This run uses the ASAP7 PDK with modified .lib files. The gates' delay, capacitance and power values were changed, so the results differ from those of the original ASAP7. The other PDK files (.lef, .gds, wire RC) are unchanged.

===== src/rtl/wb_tick_pkg.sv =====
// Register map, CTRL bit positions, FSM encoding and reset period of the tick scheduler.
// Constants only: no latency, no flow control.
package wb_tick_pkg;
    localparam int CNT_W = 28;

    localparam logic [29:0] ADR_CTRL   = 30'h3ffffff8;
    localparam logic [29:0] ADR_STATUS = 30'h3ffffff9;
    localparam logic [29:0] ADR_PERIOD = 30'h3ffffffa;
    localparam logic [29:0] ADR_COUNT  = 30'h3ffffffb;

    localparam int CTRL_EN      = 0;
    localparam int CTRL_ONESHOT = 1;
    localparam int CTRL_IE      = 2;

    localparam logic [CNT_W-1:0] PERIOD_DEFAULT = 28'h00fffff;

    typedef enum logic [1:0] {
        ST_IDLE = 2'b00,
        ST_RUN  = 2'b01,
        ST_DONE = 2'b10
    } state_t;
endpackage


===== src/rtl/wb_tick_counter.sv =====
// Free-running tick counter, zeroed on expiry; expire is combinational from the registered count.
// Always advances while run=1; clear has priority and takes effect at the next edge.
module wb_tick_counter
    import wb_tick_pkg::*;
(
    input  logic             CLK_I,
    input  logic             rst_n,
    input  logic             clear,
    input  logic             run,
    input  logic [CNT_W-1:0] period,
    output logic [CNT_W-1:0] count,
    output logic             expire
);
    // >= rather than == keeps count bounded by period under any sequencing
    assign expire = run && (count >= period);

    always_ff @(posedge CLK_I or negedge rst_n) begin
        if (!rst_n) begin
            count <= '0;
        end else if (clear) begin
            count <= '0;
        end else if (run) begin
            count <= expire ? '0 : count + 1'b1;
        end
    end
endmodule


===== src/rtl/wb_tick_sched.sv =====
// Wishbone-mapped periodic/one-shot tick scheduler with sticky interrupt; ACK/RTY one cycle after strobe.
// No wait states: every transfer completes in one cycle; PERIOD writes while running are refused with RTY.
module wb_tick_sched
    import wb_tick_pkg::*;
(
    input  logic        CLK_I,
    input  logic        RST_N_I,
    input  logic [29:0] ADR_I,
    input  logic [31:0] DAT_I,
    input  logic        WE_I,
    input  logic        STB_I,
    input  logic        CYC_I,
    output logic [31:0] DAT_O,
    output logic        ACK_O,
    output logic        RTY_O,
    output logic        interrupt_o
);
    logic [1:0]       rst_sync;
    logic             rst_n;
    state_t           state;
    logic [2:0]       ctrl;
    logic [CNT_W-1:0] period;
    logic             irq;
    logic [CNT_W-1:0] count;
    logic             expire;
    logic             start, wr, rd;
    logic             period_busy, period_wr, ctrl_wr, status_rd;
    logic             cnt_clear, cnt_run;
    logic [31:0]      rd_dat;
    logic             unused_dat;

    // Assert passes straight through; release is re-timed to CLK_I
    always_ff @(posedge CLK_I or negedge RST_N_I) begin
        if (!RST_N_I) rst_sync <= 2'b00;
        else          rst_sync <= {rst_sync[0], 1'b1};
    end
    assign rst_n = rst_sync[1];

    assign start       = CYC_I & STB_I & ~ACK_O & ~RTY_O;
    assign wr          = start & WE_I;
    assign rd          = start & ~WE_I;
    assign period_busy = wr && (ADR_I == ADR_PERIOD) && (state == ST_RUN);
    assign period_wr   = wr && (ADR_I == ADR_PERIOD) && (state != ST_RUN);
    assign ctrl_wr     = wr && (ADR_I == ADR_CTRL);
    assign status_rd   = rd && (ADR_I == ADR_STATUS);
    assign cnt_run     = (state == ST_RUN);
    // Restarting from IDLE/DONE or stopping zeroes the count; re-enabling while running does not
    assign cnt_clear   = ctrl_wr && (!DAT_I[CTRL_EN] || state != ST_RUN);
    assign unused_dat  = ^DAT_I[31:28];

    always_comb begin
        rd_dat = '0;
        case (ADR_I)
            ADR_CTRL:   rd_dat = {29'b0, ctrl};
            ADR_STATUS: rd_dat = {29'b0, state, irq};
            ADR_PERIOD: rd_dat = {4'b0, period};
            ADR_COUNT:  rd_dat = {4'b0, count};
            default:    rd_dat = '0;
        endcase
    end

    wb_tick_counter u_counter (
        .CLK_I  (CLK_I),
        .rst_n  (rst_n),
        .clear  (cnt_clear),
        .run    (cnt_run),
        .period (period),
        .count  (count),
        .expire (expire)
    );

    always_ff @(posedge CLK_I or negedge rst_n) begin
        if (!rst_n) begin
            state       <= ST_IDLE;
            ctrl        <= '0;
            period      <= PERIOD_DEFAULT;
            irq         <= 1'b0;
            ACK_O       <= 1'b0;
            RTY_O       <= 1'b0;
            DAT_O       <= '0;
            interrupt_o <= 1'b0;
        end else begin
            ACK_O       <= start & ~period_busy;
            RTY_O       <= period_busy;
            DAT_O       <= rd ? rd_dat : '0;
            interrupt_o <= irq & ctrl[CTRL_IE];

            // Expiry outranks the clear-on-read of STATUS
            if (expire)         irq <= 1'b1;
            else if (status_rd) irq <= 1'b0;

            if (period_wr) period <= DAT_I[CNT_W-1:0];

            if (expire && ctrl[CTRL_ONESHOT]) begin
                state         <= ST_DONE;
                ctrl[CTRL_EN] <= 1'b0;
            end
            // A software CTRL write overrides a coincident one-shot completion
            if (ctrl_wr) begin
                ctrl  <= DAT_I[2:0];
                state <= DAT_I[CTRL_EN] ? ST_RUN : ST_IDLE;
            end
        end
    end
endmodule


===== config.mk =====
export PLATFORM = asap7
export DESIGN_NAME = wb_tick_sched
export DESIGN_NICKNAME = d
export VERILOG_FILES = /design/src/rtl/wb_tick_pkg.sv /design/src/rtl/wb_tick_counter.sv /design/src/rtl/wb_tick_sched.sv
export SDC_FILE = /design/constraint.sdc
export NUM_CORES = 1
export LEC_CHECK = 0
export ABC_CLOCK_PERIOD_IN_PS = 247
export BC_NLDM_LIB_FILES = /design/modified/asap7sc7p5t_AO_RVT_FF_nldm_211120.lib /design/modified/asap7sc7p5t_INVBUF_RVT_FF_nldm_220122.lib /design/modified/asap7sc7p5t_OA_RVT_FF_nldm_211120.lib /design/modified/asap7sc7p5t_SIMPLE_RVT_FF_nldm_211120.lib /design/modified/asap7sc7p5t_SEQ_RVT_FF_nldm_220123.lib
export CAP_MARGIN = 15
export CORE_ASPECT_RATIO = 0.75
export CORE_MARGIN = 1.2
export CORE_UTILIZATION = 58
export CORNER = BC
export DETAILED_ROUTE_END_ITERATION = 10
export DONT_BUFFER_PORTS = 1
export GPL_TIMING_DRIVEN = 1
export HOLD_SLACK_MARGIN = 3.0
export PLACE_DENSITY = 0.86
export SLEW_MARGIN = 5
export SYNTH_ARGS = -nofsm -noshare
export SYNTH_HDL_FRONTEND = slang
export SYNTH_HIERARCHICAL = 1
export SYNTH_MINIMUM_KEEP_SIZE = 0
export SYNTH_SLANG_ARGS = --single-unit
export TNS_END_PERCENT = 50

===== constraint.sdc =====
# times in ps, capacitances in fF
create_clock -name CLK_I -period 247 [get_ports CLK_I]
set_clock_uncertainty 20 [all_clocks]
set_input_delay 12.35 -clock CLK_I [delete_from_list [all_inputs] [get_ports CLK_I]]
set_output_delay 12.35 -clock CLK_I [all_outputs]
set_load 10 [all_outputs]

===== asap7_excerpts/config.mk =====
# Some lines of asap7/config.mk
# A value set with ?= is a default, which the design's own settings replace.
export DONT_USE_CELLS          = *x1p*_ASAP7* *xp*_ASAP7*
export DONT_USE_CELLS          += SDF* ICG*
export IO_PLACER_H             ?= M4
export IO_PLACER_V             ?= M5
export MIN_ROUTING_LAYER       ?= M2
export MIN_CLK_ROUTING_LAYER   ?= M4
export MAX_ROUTING_LAYER       ?= M7

===== asap7_excerpts/tech.lef =====
# Some lines of asap7/lef/asap7_tech_1x_201209.lef
LAYER M2
  TYPE ROUTING ;
  DIRECTION HORIZONTAL ;
  WIDTH 0.018 ;
  PITCH 0.045 0.036 ;
END M2
LAYER M3
  TYPE ROUTING ;
  DIRECTION VERTICAL ;
  PITCH 0.036 ;
  WIDTH 0.018 ;
END M3
LAYER M4
  TYPE ROUTING ;
  DIRECTION HORIZONTAL ;
  PITCH 0.048 ;
  WIDTH 0.024 ;
END M4
LAYER M5
  TYPE ROUTING ;
  DIRECTION VERTICAL ;
  PITCH 0.048 ;
  WIDTH 0.024 ;
END M5
LAYER M6
  TYPE ROUTING ;
  DIRECTION HORIZONTAL ;
  PITCH 0.064 ;
  WIDTH 0.032 ;
END M6
LAYER M7
  TYPE ROUTING ;
  DIRECTION VERTICAL ;
  PITCH 0.064 ;
  WIDTH 0.032 ;
  TYPE ROUTING ;
  DIRECTION VERTICAL ;
END M7
# Some lines of asap7/lef/asap7sc7p5t_28_R_1x_220121a.lef
SITE asap7sc7p5t
  CLASS CORE ;
  SIZE 0.054 BY 0.270 ;
END asap7sc7p5t

===== asap7_excerpts/setRC.tcl =====
# Some lines of asap7/setRC.tcl
# Resistance in kohm and capacitance in fF, per um of wire. Final timing uses extracted values instead.
set_layer_rc -layer M2 -resistance 4.62311E-02 -capacitance 1.84542E-01
set_layer_rc -layer M3 -resistance 3.63251E-02 -capacitance 1.53955E-01
set_layer_rc -layer M4 -resistance 2.03083E-02 -capacitance 1.89434E-01
set_layer_rc -layer M5 -resistance 1.93005E-02 -capacitance 1.71593E-01
set_layer_rc -layer M6 -resistance 1.18619E-02 -capacitance 1.76146E-01
set_layer_rc -layer M7 -resistance 1.25311E-02 -capacitance 1.47030E-01
set_wire_rc -signal -resistance 3.23151E-02 -capacitance 1.73323E-01
set_wire_rc -clock -resistance 5.13971E-02 -capacitance 1.44549E-01

===== asap7_excerpts/modified/cells.lib =====
/* modified .lib (not the original values) */
/* An excerpt, not the whole library; the values are the modified ones that the flow read. Cells:
   for some kinds of gate, the type with the most instances after synthesis. It also covers part of
   the worst setup path after synthesis. Some of that path's arcs have their delay table, with only
   the index points near the path's slews and loads. Of an arc's conditions, only those that set its
   delay on the path are kept. Further tables are examples, with their first few index points only.
   Units and nominal conditions, the same in each file, are given once. Everything else is left out.
   */
/* /design/modified/asap7sc7p5t_AO_RVT_FF_nldm_211120.lib (modified) */
library (asap7sc7p5t_AO_RVT_FF_nldm_211120) {
  delay_model : table_lookup;
  capacitive_load_unit (1,ff);
  leakage_power_unit : "1pW";
  time_unit : "1ps";
  voltage_unit : "1V";
  input_threshold_pct_fall : 50;
  input_threshold_pct_rise : 50;
  nom_voltage : 0.77;
  output_threshold_pct_fall : 50;
  output_threshold_pct_rise : 50;
  slew_lower_threshold_pct_fall : 10;
  slew_lower_threshold_pct_rise : 10;
  slew_upper_threshold_pct_fall : 90;
  slew_upper_threshold_pct_rise : 90;
  lu_table_template (delay_template_7x7_x1) {
    variable_1 : input_net_transition;
    variable_2 : total_output_net_capacitance;
  }
  power_lut_template (power_template_7x7_x1) {
    variable_1 : input_transition_time;
    variable_2 : total_output_net_capacitance;
  }
  cell (AO21x1_ASAP7_75t_R) {
    area : 0.08748;
    leakage_power () {
      value : 86.1159;
    }
    pin (Y) {
      direction : output;
      function : "(A1 * A2) + (B)";
      timing () {
        related_pin : "A1";
        timing_sense : positive_unate;
        timing_type : combinational;
        cell_fall (delay_template_7x7_x1) {
          index_1 ("10, 20");
          index_2 ("0.72, 1.44");
          values ( \
            "17.0096, 19.3669", \
            "20.116, 22.4926" \
          );
        }
      }
      internal_power () {
        related_pin : "B";
        when : "(!A1 * !A2)";
        rise_power (power_template_7x7_x1) {
          index_1 ("5, 10");
          index_2 ("0.72, 1.44, 2.88");
          values ( \
            "0.137019, 0.143465, 0.149056", \
            "0.13044, 0.135744, 0.14153" \
          );
        }
      }
    }
    pin (A1) {
      direction : input;
      capacitance : 0.613808;
    }
    pin (A2) {
      direction : input;
      capacitance : 0.627831;
    }
    pin (B) {
      direction : input;
      capacitance : 0.628118;
    }
  }
}
/* /design/modified/asap7sc7p5t_INVBUF_RVT_FF_nldm_220122.lib (modified) */
library (asap7sc7p5t_INVBUF_RVT_FF_nldm_211120) {
  lu_table_template (delay_template_7x7_x1) {
    variable_1 : input_net_transition;
    variable_2 : total_output_net_capacitance;
  }
  power_lut_template (power_template_7x7_x1) {
    variable_1 : input_transition_time;
    variable_2 : total_output_net_capacitance;
  }
  cell (BUFx2_ASAP7_75t_R) {
    area : 0.0729;
    leakage_power () {
      value : 70.4527;
    }
    pin (Y) {
      direction : output;
      function : "A";
    }
    pin (A) {
      direction : input;
      capacitance : 0.542419;
    }
  }
  cell (BUFx3_ASAP7_75t_R) {
    area : 0.08748;
    pin (Y) {
      direction : output;
      function : "A";
      timing () {
        related_pin : "A";
        timing_sense : positive_unate;
        timing_type : combinational;
        cell_fall (delay_template_7x7_x1) {
          index_1 ("5, 10");
          index_2 ("1.44, 2.88");
          values ( \
            "13.0276, 14.7507", \
            "14.7544, 16.4789" \
          );
        }
      }
    }
    pin (A) {
      direction : input;
      capacitance : 0.651902;
    }
  }
  cell (INVx1_ASAP7_75t_R) {
    area : 0.04374;
    leakage_power () {
      value : 46.6412;
    }
    pin (Y) {
      direction : output;
      function : "!A";
      timing () {
        related_pin : "A";
        timing_sense : negative_unate;
        timing_type : combinational;
        cell_fall (delay_template_7x7_x1) {
          index_1 ("5, 10");
          index_2 ("1.44, 2.88");
          values ( \
            "4.7203, 7.19972", \
            "5.87317, 8.41358" \
          );
        }
      }
      internal_power () {
        related_pin : "A";
        rise_power (power_template_7x7_x1) {
          index_1 ("5, 10");
          index_2 ("0.72, 1.44");
          values ( \
            "0.185776, 0.191332", \
            "0.17887, 0.182214" \
          );
        }
      }
    }
    pin (A) {
      direction : input;
      capacitance : 0.629019;
    }
  }
}
/* /design/modified/asap7sc7p5t_OA_RVT_FF_nldm_211120.lib (modified) */
library (asap7sc7p5t_OA_RVT_FF_nldm_211120) {
  lu_table_template (delay_template_7x7_x1) {
    variable_1 : input_net_transition;
    variable_2 : total_output_net_capacitance;
  }
  cell (OA211x2_ASAP7_75t_R) {
    area : 0.11664;
    pin (Y) {
      direction : output;
      function : "(A1 * B * C) + (A2 * B * C)";
      timing () {
        related_pin : "B";
        timing_sense : positive_unate;
        timing_type : combinational;
        when : "(A1 * A2 * C)";
        cell_fall (delay_template_7x7_x1) {
          index_1 ("5, 10");
          index_2 ("1.44, 2.88");
          values ( \
            "23.7809, 26.4583", \
            "25.2537, 27.928" \
          );
        }
      }
    }
    pin (A1) {
      direction : input;
      capacitance : 0.449168;
    }
    pin (A2) {
      direction : input;
      capacitance : 0.473448;
    }
    pin (B) {
      direction : input;
      capacitance : 0.362724;
    }
    pin (C) {
      direction : input;
      capacitance : 0.371227;
    }
  }
  cell (OA21x2_ASAP7_75t_R) {
    area : 0.10206;
    leakage_power () {
      value : 161.014;
    }
    pin (Y) {
      direction : output;
      function : "(A1 * B) + (A2 * B)";
    }
    pin (A1) {
      direction : input;
      capacitance : 0.513236;
    }
    pin (A2) {
      direction : input;
      capacitance : 0.538247;
    }
    pin (B) {
      direction : input;
      capacitance : 0.528146;
    }
  }
}
/* /design/modified/asap7sc7p5t_SIMPLE_RVT_FF_nldm_211120.lib (modified) */
library (asap7sc7p5t_SIMPLE_RVT_FF_nldm_250407) {
  lu_table_template (delay_template_7x7) {
    variable_1 : input_net_transition;
    variable_2 : total_output_net_capacitance;
  }
  cell (AND3x1_ASAP7_75t_R) {
    area : 0.08748;
    cell_leakage_power : 88.9856;
    leakage_power () {
      value : 88.9856;
    }
    pin (Y) {
      direction : output;
      function : "(A * B * C)";
    }
    pin (A) {
      direction : input;
      capacitance : 0.672922;
    }
    pin (B) {
      direction : input;
      capacitance : 0.63082;
    }
    pin (C) {
      direction : input;
      capacitance : 0.66478;
    }
  }
  cell (AND4x1_ASAP7_75t_R) {
    area : 0.10206;
    pin (Y) {
      direction : output;
      function : "(A * B * C * D)";
      timing () {
        related_pin : "D";
        timing_sense : positive_unate;
        timing_type : combinational;
        cell_rise (delay_template_7x7) {
          index_1 ("5, 10, 20");
          index_2 ("0.72, 1.44, 2.88, 5.76");
          values ( \
            "20.8945, 23.695, 28.3918, 36.535", \
            "21.4735, 24.2713, 28.9623, 37.1086", \
            "22.4824, 25.2798, 29.9672, 38.1172" \
          );
        }
      }
    }
    pin (A) {
      direction : input;
      capacitance : 0.677318;
    }
    pin (B) {
      direction : input;
      capacitance : 0.632275;
    }
    pin (C) {
      direction : input;
      capacitance : 0.630474;
    }
    pin (D) {
      direction : input;
      capacitance : 0.648958;
    }
  }
  cell (MAJx2_ASAP7_75t_R) {
    area : 0.13122;
    cell_leakage_power : 202.546;
    leakage_power () {
      value : 202.546;
    }
    pin (Y) {
      direction : output;
      function : "(A * B) + (A * C) + (B * C)";
      timing () {
        related_pin : "A";
        timing_sense : positive_unate;
        timing_type : combinational;
        cell_rise (delay_template_7x7) {
          index_1 ("5, 10, 20");
          index_2 ("1.44, 2.88, 5.76");
          values ( \
            "16.076, 18.5631, 22.818", \
            "17.4732, 19.9565, 24.2009", \
            "20.237, 22.7129, 26.9475" \
          );
        }
      }
    }
    pin (A) {
      direction : input;
      capacitance : 0.660089;
    }
    pin (B) {
      direction : input;
      capacitance : 1.2507;
    }
    pin (C) {
      direction : input;
      capacitance : 1.07706;
    }
  }
  cell (NAND2x1_ASAP7_75t_R) {
    area : 0.08748;
    cell_leakage_power : 77.4042;
    leakage_power () {
      value : 77.4042;
    }
    pin (Y) {
      direction : output;
      function : "(!A) + (!B)";
      timing () {
        related_pin : "A";
        timing_sense : negative_unate;
        timing_type : combinational;
        cell_rise (delay_template_7x7) {
          index_1 ("5, 10");
          index_2 ("0.72, 1.44");
          values ( \
            "7.13454, 8.97662", \
            "8.64246, 10.4955" \
          );
        }
      }
    }
    pin (A) {
      direction : input;
      capacitance : 0.927923;
    }
    pin (B) {
      direction : input;
      capacitance : 0.929273;
    }
  }
  cell (NOR2x1_ASAP7_75t_R) {
    area : 0.08748;
    cell_leakage_power : 41.2856;
    leakage_power () {
      value : 41.2856;
    }
    pin (Y) {
      direction : output;
      function : "(!A * !B)";
      timing () {
        related_pin : "A";
        timing_sense : negative_unate;
        timing_type : combinational;
        cell_rise (delay_template_7x7) {
          index_1 ("5, 10");
          index_2 ("0.72, 1.44, 2.88");
          values ( \
            "4.73646, 6.05516, 8.63438", \
            "5.58723, 6.94802, 9.54015" \
          );
        }
      }
    }
    pin (A) {
      direction : input;
      capacitance : 1.06765;
    }
    pin (B) {
      direction : input;
      capacitance : 1.08211;
    }
  }
  cell (OR4x1_ASAP7_75t_R) {
    area : 0.10206;
    cell_leakage_power : 60.0953;
    leakage_power () {
      value : 60.0953;
    }
    pin (Y) {
      direction : output;
      function : "(A) + (B) + (C) + (D)";
      timing () {
        related_pin : "A";
        timing_sense : positive_unate;
        timing_type : combinational;
        cell_rise (delay_template_7x7) {
          index_1 ("5, 10, 20");
          index_2 ("0.72, 1.44");
          values ( \
            "7.04837, 8.50367", \
            "8.05546, 9.51251", \
            "9.4437, 10.9298" \
          );
        }
      }
    }
    pin (A) {
      direction : input;
      capacitance : 0.722623;
    }
    pin (B) {
      direction : input;
      capacitance : 0.67501;
    }
    pin (C) {
      direction : input;
      capacitance : 0.673567;
    }
    pin (D) {
      direction : input;
      capacitance : 0.693487;
    }
  }
  cell (TIEHIx1_ASAP7_75t_R) {
    area : 0.04374;
    cell_leakage_power : 0.709174;
    leakage_power () {
      value : 0.709174;
    }
    pin (H) {
      direction : output;
      function : "1";
    }
  }
  cell (XNOR2x2_ASAP7_75t_R) {
    area : 0.16038;
    cell_leakage_power : 223.829;
    leakage_power () {
      value : 223.829;
    }
    pin (Y) {
      direction : output;
      function : "(A * B) + (!A * !B)";
      timing () {
        related_pin : "A";
        timing_sense : non_unate;
        timing_type : combinational;
        cell_rise (delay_template_7x7) {
          index_1 ("5, 10");
          index_2 ("1.44, 2.88, 5.76");
          values ( \
            "20.1132, 22.3126, 26.2613", \
            "21.234, 23.4386, 27.3833" \
          );
        }
      }
    }
    pin (A) {
      direction : input;
      capacitance : 1.09306;
    }
    pin (B) {
      direction : input;
      capacitance : 1.02448;
    }
  }
}
/* /design/modified/asap7sc7p5t_SEQ_RVT_FF_nldm_220123.lib (modified) */
library (asap7sc7p5t_SEQ_RVT_FF_nldm_220123) {
  lu_table_template (delay_template_7x7) {
    variable_1 : input_net_transition;
    variable_2 : total_output_net_capacitance;
  }
  power_lut_template (passive_power_template_7x1) {
    variable_1 : input_transition_time;
  }
  cell (DFFASRHQNx1_ASAP7_75t_R) {
    area : 0.37908;
    leakage_power () {
      value : 194.484;
    }
    pin (QN) {
      direction : output;
      function : "IQN";
      timing () {
        related_pin : "CLK";
        timing_sense : non_unate;
        timing_type : rising_edge;
        cell_rise (delay_template_7x7) {
          index_1 ("5, 10, 20");
          index_2 ("0.72, 1.44, 2.88");
          values ( \
            "34.3578, 37.6425, 43.064", \
            "35.7669, 39.0609, 44.4851", \
            "38.2851, 41.5796, 47.0032" \
          );
        }
      }
    }
    pin (CLK) {
      direction : input;
      capacitance : 0.488057;
      internal_power () {
        when : "(!D * !RESETN * !SETN * !QN)";
        rise_power (passive_power_template_7x1) {
          index_1 ("5, 10, 20");
          values ( \
            "0.32781, 0.323067, 0.318473" \
          );
        }
      }
    }
    pin (D) {
      direction : input;
      capacitance : 0.604726;
    }
    pin (RESETN) {
      direction : input;
      capacitance : 0.778822;
    }
    pin (SETN) {
      direction : input;
      capacitance : 1.12953;
    }
    ff (IQN,IQNN) {
      clear : "!SETN";
      clocked_on : "CLK";
      next_state : "!D";
      preset : "!RESETN";
    }
  }
}

The following results are with the modified .lib, not the original.
# Use of the excerpt's cells after synthesis
# synth_cells_by_type
cell_type	count	total_area_um2
INVx1	112	4.899
DFFASRHQNx1	94	35.634
AO21x1	71	6.211
NOR2x1	53	4.636
AND3x1	41	3.587
BUFx2	17	1.239
OR4x1	14	1.429
XNOR2x2	12	1.925
AND4x1	11	1.123
OA21x2	11	1.123
NAND2x1	9	0.787
OA211x2	8	0.933
BUFx3	7	0.612
MAJx2	6	0.787
TIEHIx1	2	0.087
other types (22)	147	17.190
total	615	82.202

# Cell delays on the worst setup path before layout
# No wires, ideal clock.
# synth_path_start
path_kind	register to register
launch_clock_arrival_ps	0.0
# synth_path_arcs
cell_type	arc	edge_in_out	input_slew_ps	fanout	load_fF	cell_delay_ps	t_out_ps
DFFASRHQNx1	CLK -> QN	rise -> rise	0.0	2	1.28	35.5	35.5
AND4x1	D -> Y	rise -> rise	16.1	3	1.89	26.4	61.8
AND4x1	D -> Y	rise -> rise	16.8	1	0.65	21.9	83.7
AND4x1	D -> Y	rise -> rise	9.7	1	0.54	20.8	104.5
BUFx2	A -> Y	rise -> rise	9.2	8	6.66	23.3	127.8
OA21x2	B -> Y	rise -> rise	24.2	2	1.66	18.5	146.3
INVx1	A -> Y	rise -> fall	8.9	3	1.87	6.4	152.7
AND4x1	A -> Y	fall -> fall	8.4	1	0.36	10.2	162.9
OA211x2	C -> Y	fall -> fall	4.7	1	1.25	24.8	187.7
BUFx6f	A -> Y	fall -> fall	10.0	8	7.60	17.0	204.7
AO21x1	A1 -> Y	fall -> fall	10.6	2	0.98	18.1	222.7
OA211x2	B -> Y	fall -> fall	9.3	1	0.65	23.6	246.3
BUFx3	A -> Y	fall -> fall	8.6	1	0.60	13.3	259.6
# synth_path_end
arrival_time_ps	259.6
required_time_ps	222.5
path_slack_ps	-37.1

The following results are with the modified .lib, not the original.
==> impl_metrics.env <==
export IMPL_hold_path_class="in2reg"
export IMPL_path_max_fanout=11
export IMPL_synthArstFlopShare_pct=100.0
export IMPL_die_x_um=16.15
export IMPL_postPlaceCellArea_um2=90.88
export IMPL_synth_top_flop_cell="DFFASRHQNx1"
export IMPL_antennaDiodeCount=0
export IMPL_worstSetupPathType="reg2reg"
export IMPL_status="complete, but fails checks"
export IMPL_synth_cell_area_um2=82.20
export IMPL_path_clk_slew_ps=23
export IMPL_worst_ep_arrival_time_ps=296
export IMPL_yosysSeqAreaShare_pct=43.35
export IMPL_dp_hpwl_mm=1.287
export IMPL_power_switching_uw=251.5
export IMPL_clock_path_buffers=2
export IMPL_avgSynthCellArea_um2=0.1337
export IMPL_startpoint_type="flip-flop"
export IMPL_grt_ovfl_total=0
export IMPL_yosys_warnings=33
export IMPL_dp_cells=815
export IMPL_ir_worst_vdd_mv=4.387
export IMPL_fmax_mhz=3758
export IMPL_synth_simple_gate_area_share_pct=23.15
export IMPL_clkPwrFrac_pct=45.5
export IMPL_cts_made_buffers=9
export IMPL_core_area_um2=136.5
export IMPL_viasPerCell=6.812
export IMPL_r2r_start="RTY_O"
export IMPL_ant_nets=0
export IMPL_violations="negative setup slack"
export IMPL_cp_end_kind="flip-flop"
export IMPL_die_area_um2=205.2
export IMPL_worst_pin_slew_ps=108.6
export IMPL_crit_start="RTY_O"
export IMPL_die_h_um=12.71
export IMPL_critPathTopFamily="compound AO/OA/AOI/OAI gates"
export IMPL_layout_min_cycle_time_ps=266.1
export IMPL_cp_slowest_cell="DFFASRHQNx1"
export IMPL_clk_latency_ps=53
export IMPL_portBuffers=0
export IMPL_relSlewSlack_pct=66.07
export IMPL_htree_levels=3
export IMPL_ys_ff_latch=94
export IMPL_setup_slack_ps=-19.11
export IMPL_drt_wl_total_mm=2.036
export IMPL_first_pass_iters=4
export IMPL_synthCells=615
export IMPL_design_area_um2=109.8
export IMPL_gp_congestion=0.5622
export IMPL_synth_commonest_cells="INVx1, DFFASRHQNx1, AO21x1, NOR2x1, AND3x1"
export IMPL_slew_viol_final=0
export IMPL_p_per_area_nw_per_um2=8501
export IMPL_yosys_cell_types_count=37
export IMPL_yosys_area_top_type="DFFASRHQNx1"
export IMPL_io_pin_count=102
export IMPL_cpPeakStageDelay_ps=43
export IMPL_critPathRequiredTime_ps=277
export IMPL_synth_xor_area_share_pct=3.618
export IMPL_cts_sinks=94
export IMPL_crit_top_cell="AND4x1"
export IMPL_drive_above_1_share_pct=44.01
export IMPL_start_util_pct=60.23
export IMPL_synth_compound_area_share_pct=18.04
export IMPL_internal_power_uw=681.5
export IMPL_synth_comb_area_leader="simple AND/OR/NAND/NOR gates"
export IMPL_yosys_area_top_type_share_pct=43.35
export IMPL_p_comb_share_pct=15.2
export IMPL_remaining_drc_errors=0
export IMPL_leakage_nw=68.39
export IMPL_switching_share_pct=26.95
export IMPL_hold_viol_final=0
export IMPL_grt_pass1_vias=6634
export IMPL_yosysMostFrequentCell="INVx1"
export IMPL_synth_area_leaders="DFFASRHQNx1, AO21x1, INVx1"
export IMPL_power_frac_seq_pct=39.3
export IMPL_num_rows=37
export IMPL_final_cells=1051
export IMPL_path_buf_inv=2
export IMPL_path_cells="AND4x1, AND4x1, AND4x1, OA21x2, INVx2, AND4x1, OA211x2, BUFx3, AO21x1, OA21x2"
export IMPL_setup_viol=33
export IMPL_hold_path_startpoint="DAT_I[24]"
export IMPL_cts_root_buffer="BUFx4"
export IMPL_grt_first_pass_wirelength_mm=3.141
export IMPL_vias=7159
export IMPL_wl_per_cell_um=1.937
export IMPL_cts_tree="built"
export IMPL_gr_usage_all_layers_pct=11.54
export IMPL_drtIter0Drc=179
export IMPL_synthAdderAreaFrac_pct=0.9578
export IMPL_grt_start_max_net_pins=35
export IMPL_num_nets_final=1039
export IMPL_period_share_pct=107.7
export IMPL_syn2layout_area_growth_pct=33.52
export IMPL_rsz0062_at_grt="true"
export IMPL_drv_cap=0
==> metal layers <==
layer | vias up | part of all wire (%) | global-route usage [%] | wire, um
M7 | - | 0 | 0 | 0
M4 | 118 | 13 | 3.485 | 272
M5 | 2 | 4.6 | 3.427 | 93
M6 | 0 | 0 | 0 | 0
M3 | 704 | 51 | 24.83 | 1048
M1 | 2638 | - | - | -
M2 | 3697 | 30 | 24.56 | 620
==> kinds of logic (layout without fill, tap and decap cells) <==
kind of cell	after synthesis	count (layout)
AO/OA/AOI/OAI	143	143
adder cells (fa/ha/maj)	6	6
AND/OR/NAND/NOR	203	203
other	3	99
buffers and inverters	148	414
flip-flops	94	94
XOR/XNOR	18	18
==> metrics by stage <==
stage                     hold WS, ps  setup slack, ps  TNS (ps)  power, mW  utilization, %
after floorplan                -23.37           -28.67    -532.1     0.4345               -
after global placement         -23.32           -6.487    -40.29     0.4312           66.58
after detailed placement       -23.32           -11.76    -102.6     0.4318           66.58
after CTS                      -20.42           -9.959    -146.7     0.9108           77.47
after global routing            3.547           -23.57    -553.9     0.9539           80.42
final                           5.347           -19.11    -384.7     0.9331           80.42
==> final timing paths <==
check | to | slack, ps | depth (start not counted)
worst max-delay path | u_counter/count[17] | -19 | 10
worst min-delay path | period[24] | 5 | 6
max in group asynchronous | period[2] | 111 | 2
min in group asynchronous | rst_sync[1] | 21 | 8
worst max register to register | u_counter/count[17] | -19 | 10
worst min register to register | rst_sync[1] | 9 | 1
==> cells in the final DEF, fill, tap and decap left out, types with 6 or more instances in the layout <==
cell	synthesis	routed
AND2x2	38	38
AND3x1	41	41
AND4x1	11	11
AO21x1	71	71
AO21x2	20	20
BUFx2	17	207
BUFx3	7	65
BUFx4	0	9
BUFx6f	5	12
DFFASRHQNx1	94	94
INVx1	112	108
MAJx2	6	6
NAND2x1	9	9
NOR2x1	53	52
OA211x2	8	8
OA21x2	11	11
OA22x2	6	6
OR2x2	14	14
OR3x1	10	10
OR4x1	14	14
OR5x1	8	8
TIEHIx1	2	95
XNOR2x1	6	6
XNOR2x2	12	12
==> layout make-up <==
class,instances,area [um^2]
Multi-Input combinational cell,370,37.67
Sequential cell,94,35.63
Clock inverter,1,0.07290
Fill cell,529,26.73
Tap cell,74,2.158
Tie cell,99,4.330
Timing Repair Buffer,285,23.02
Clock buffer,15,1.852
Inverter,113,5.016
==> sequential cells by signal (all words and copies together), names as in the netlist <==
name and cells:
rst_sync 2, u_counter/count 28, ACK_O 1, RTY_O 1, period 28, interrupt_o 1
ctrl 2, DAT_O 28, state 2, irq 1
==> worst min-delay path, stage by stage <==
cell    delay (ps)
BUFx2           11
BUFx2           13
BUFx2           13
BUFx2           13
BUFx2           13
AO21x1          15
==> power by group through the flow <==
stage          Combinational, mW  Clock (mW)  Sequential [mW]
3_5_place_dp              0.0527           0            0.379
6_report                   0.141       0.425            0.367
4_1_cts                    0.120       0.424            0.367
3_3_place_gp              0.0521           0            0.379
5_1_grt                    0.147       0.440            0.367
2_1_floorplan             0.0549           0            0.380
==> timing repair <==
action	CTS	global route
resized for setup	2	12
setup buffers	6	5
cloned	1	4
hold endpoints to repair	70	18
hold buffers	168	38
pin swaps	10	19
endpoints found under the setup margin	21	53
(Power assumes the default switching activity.)
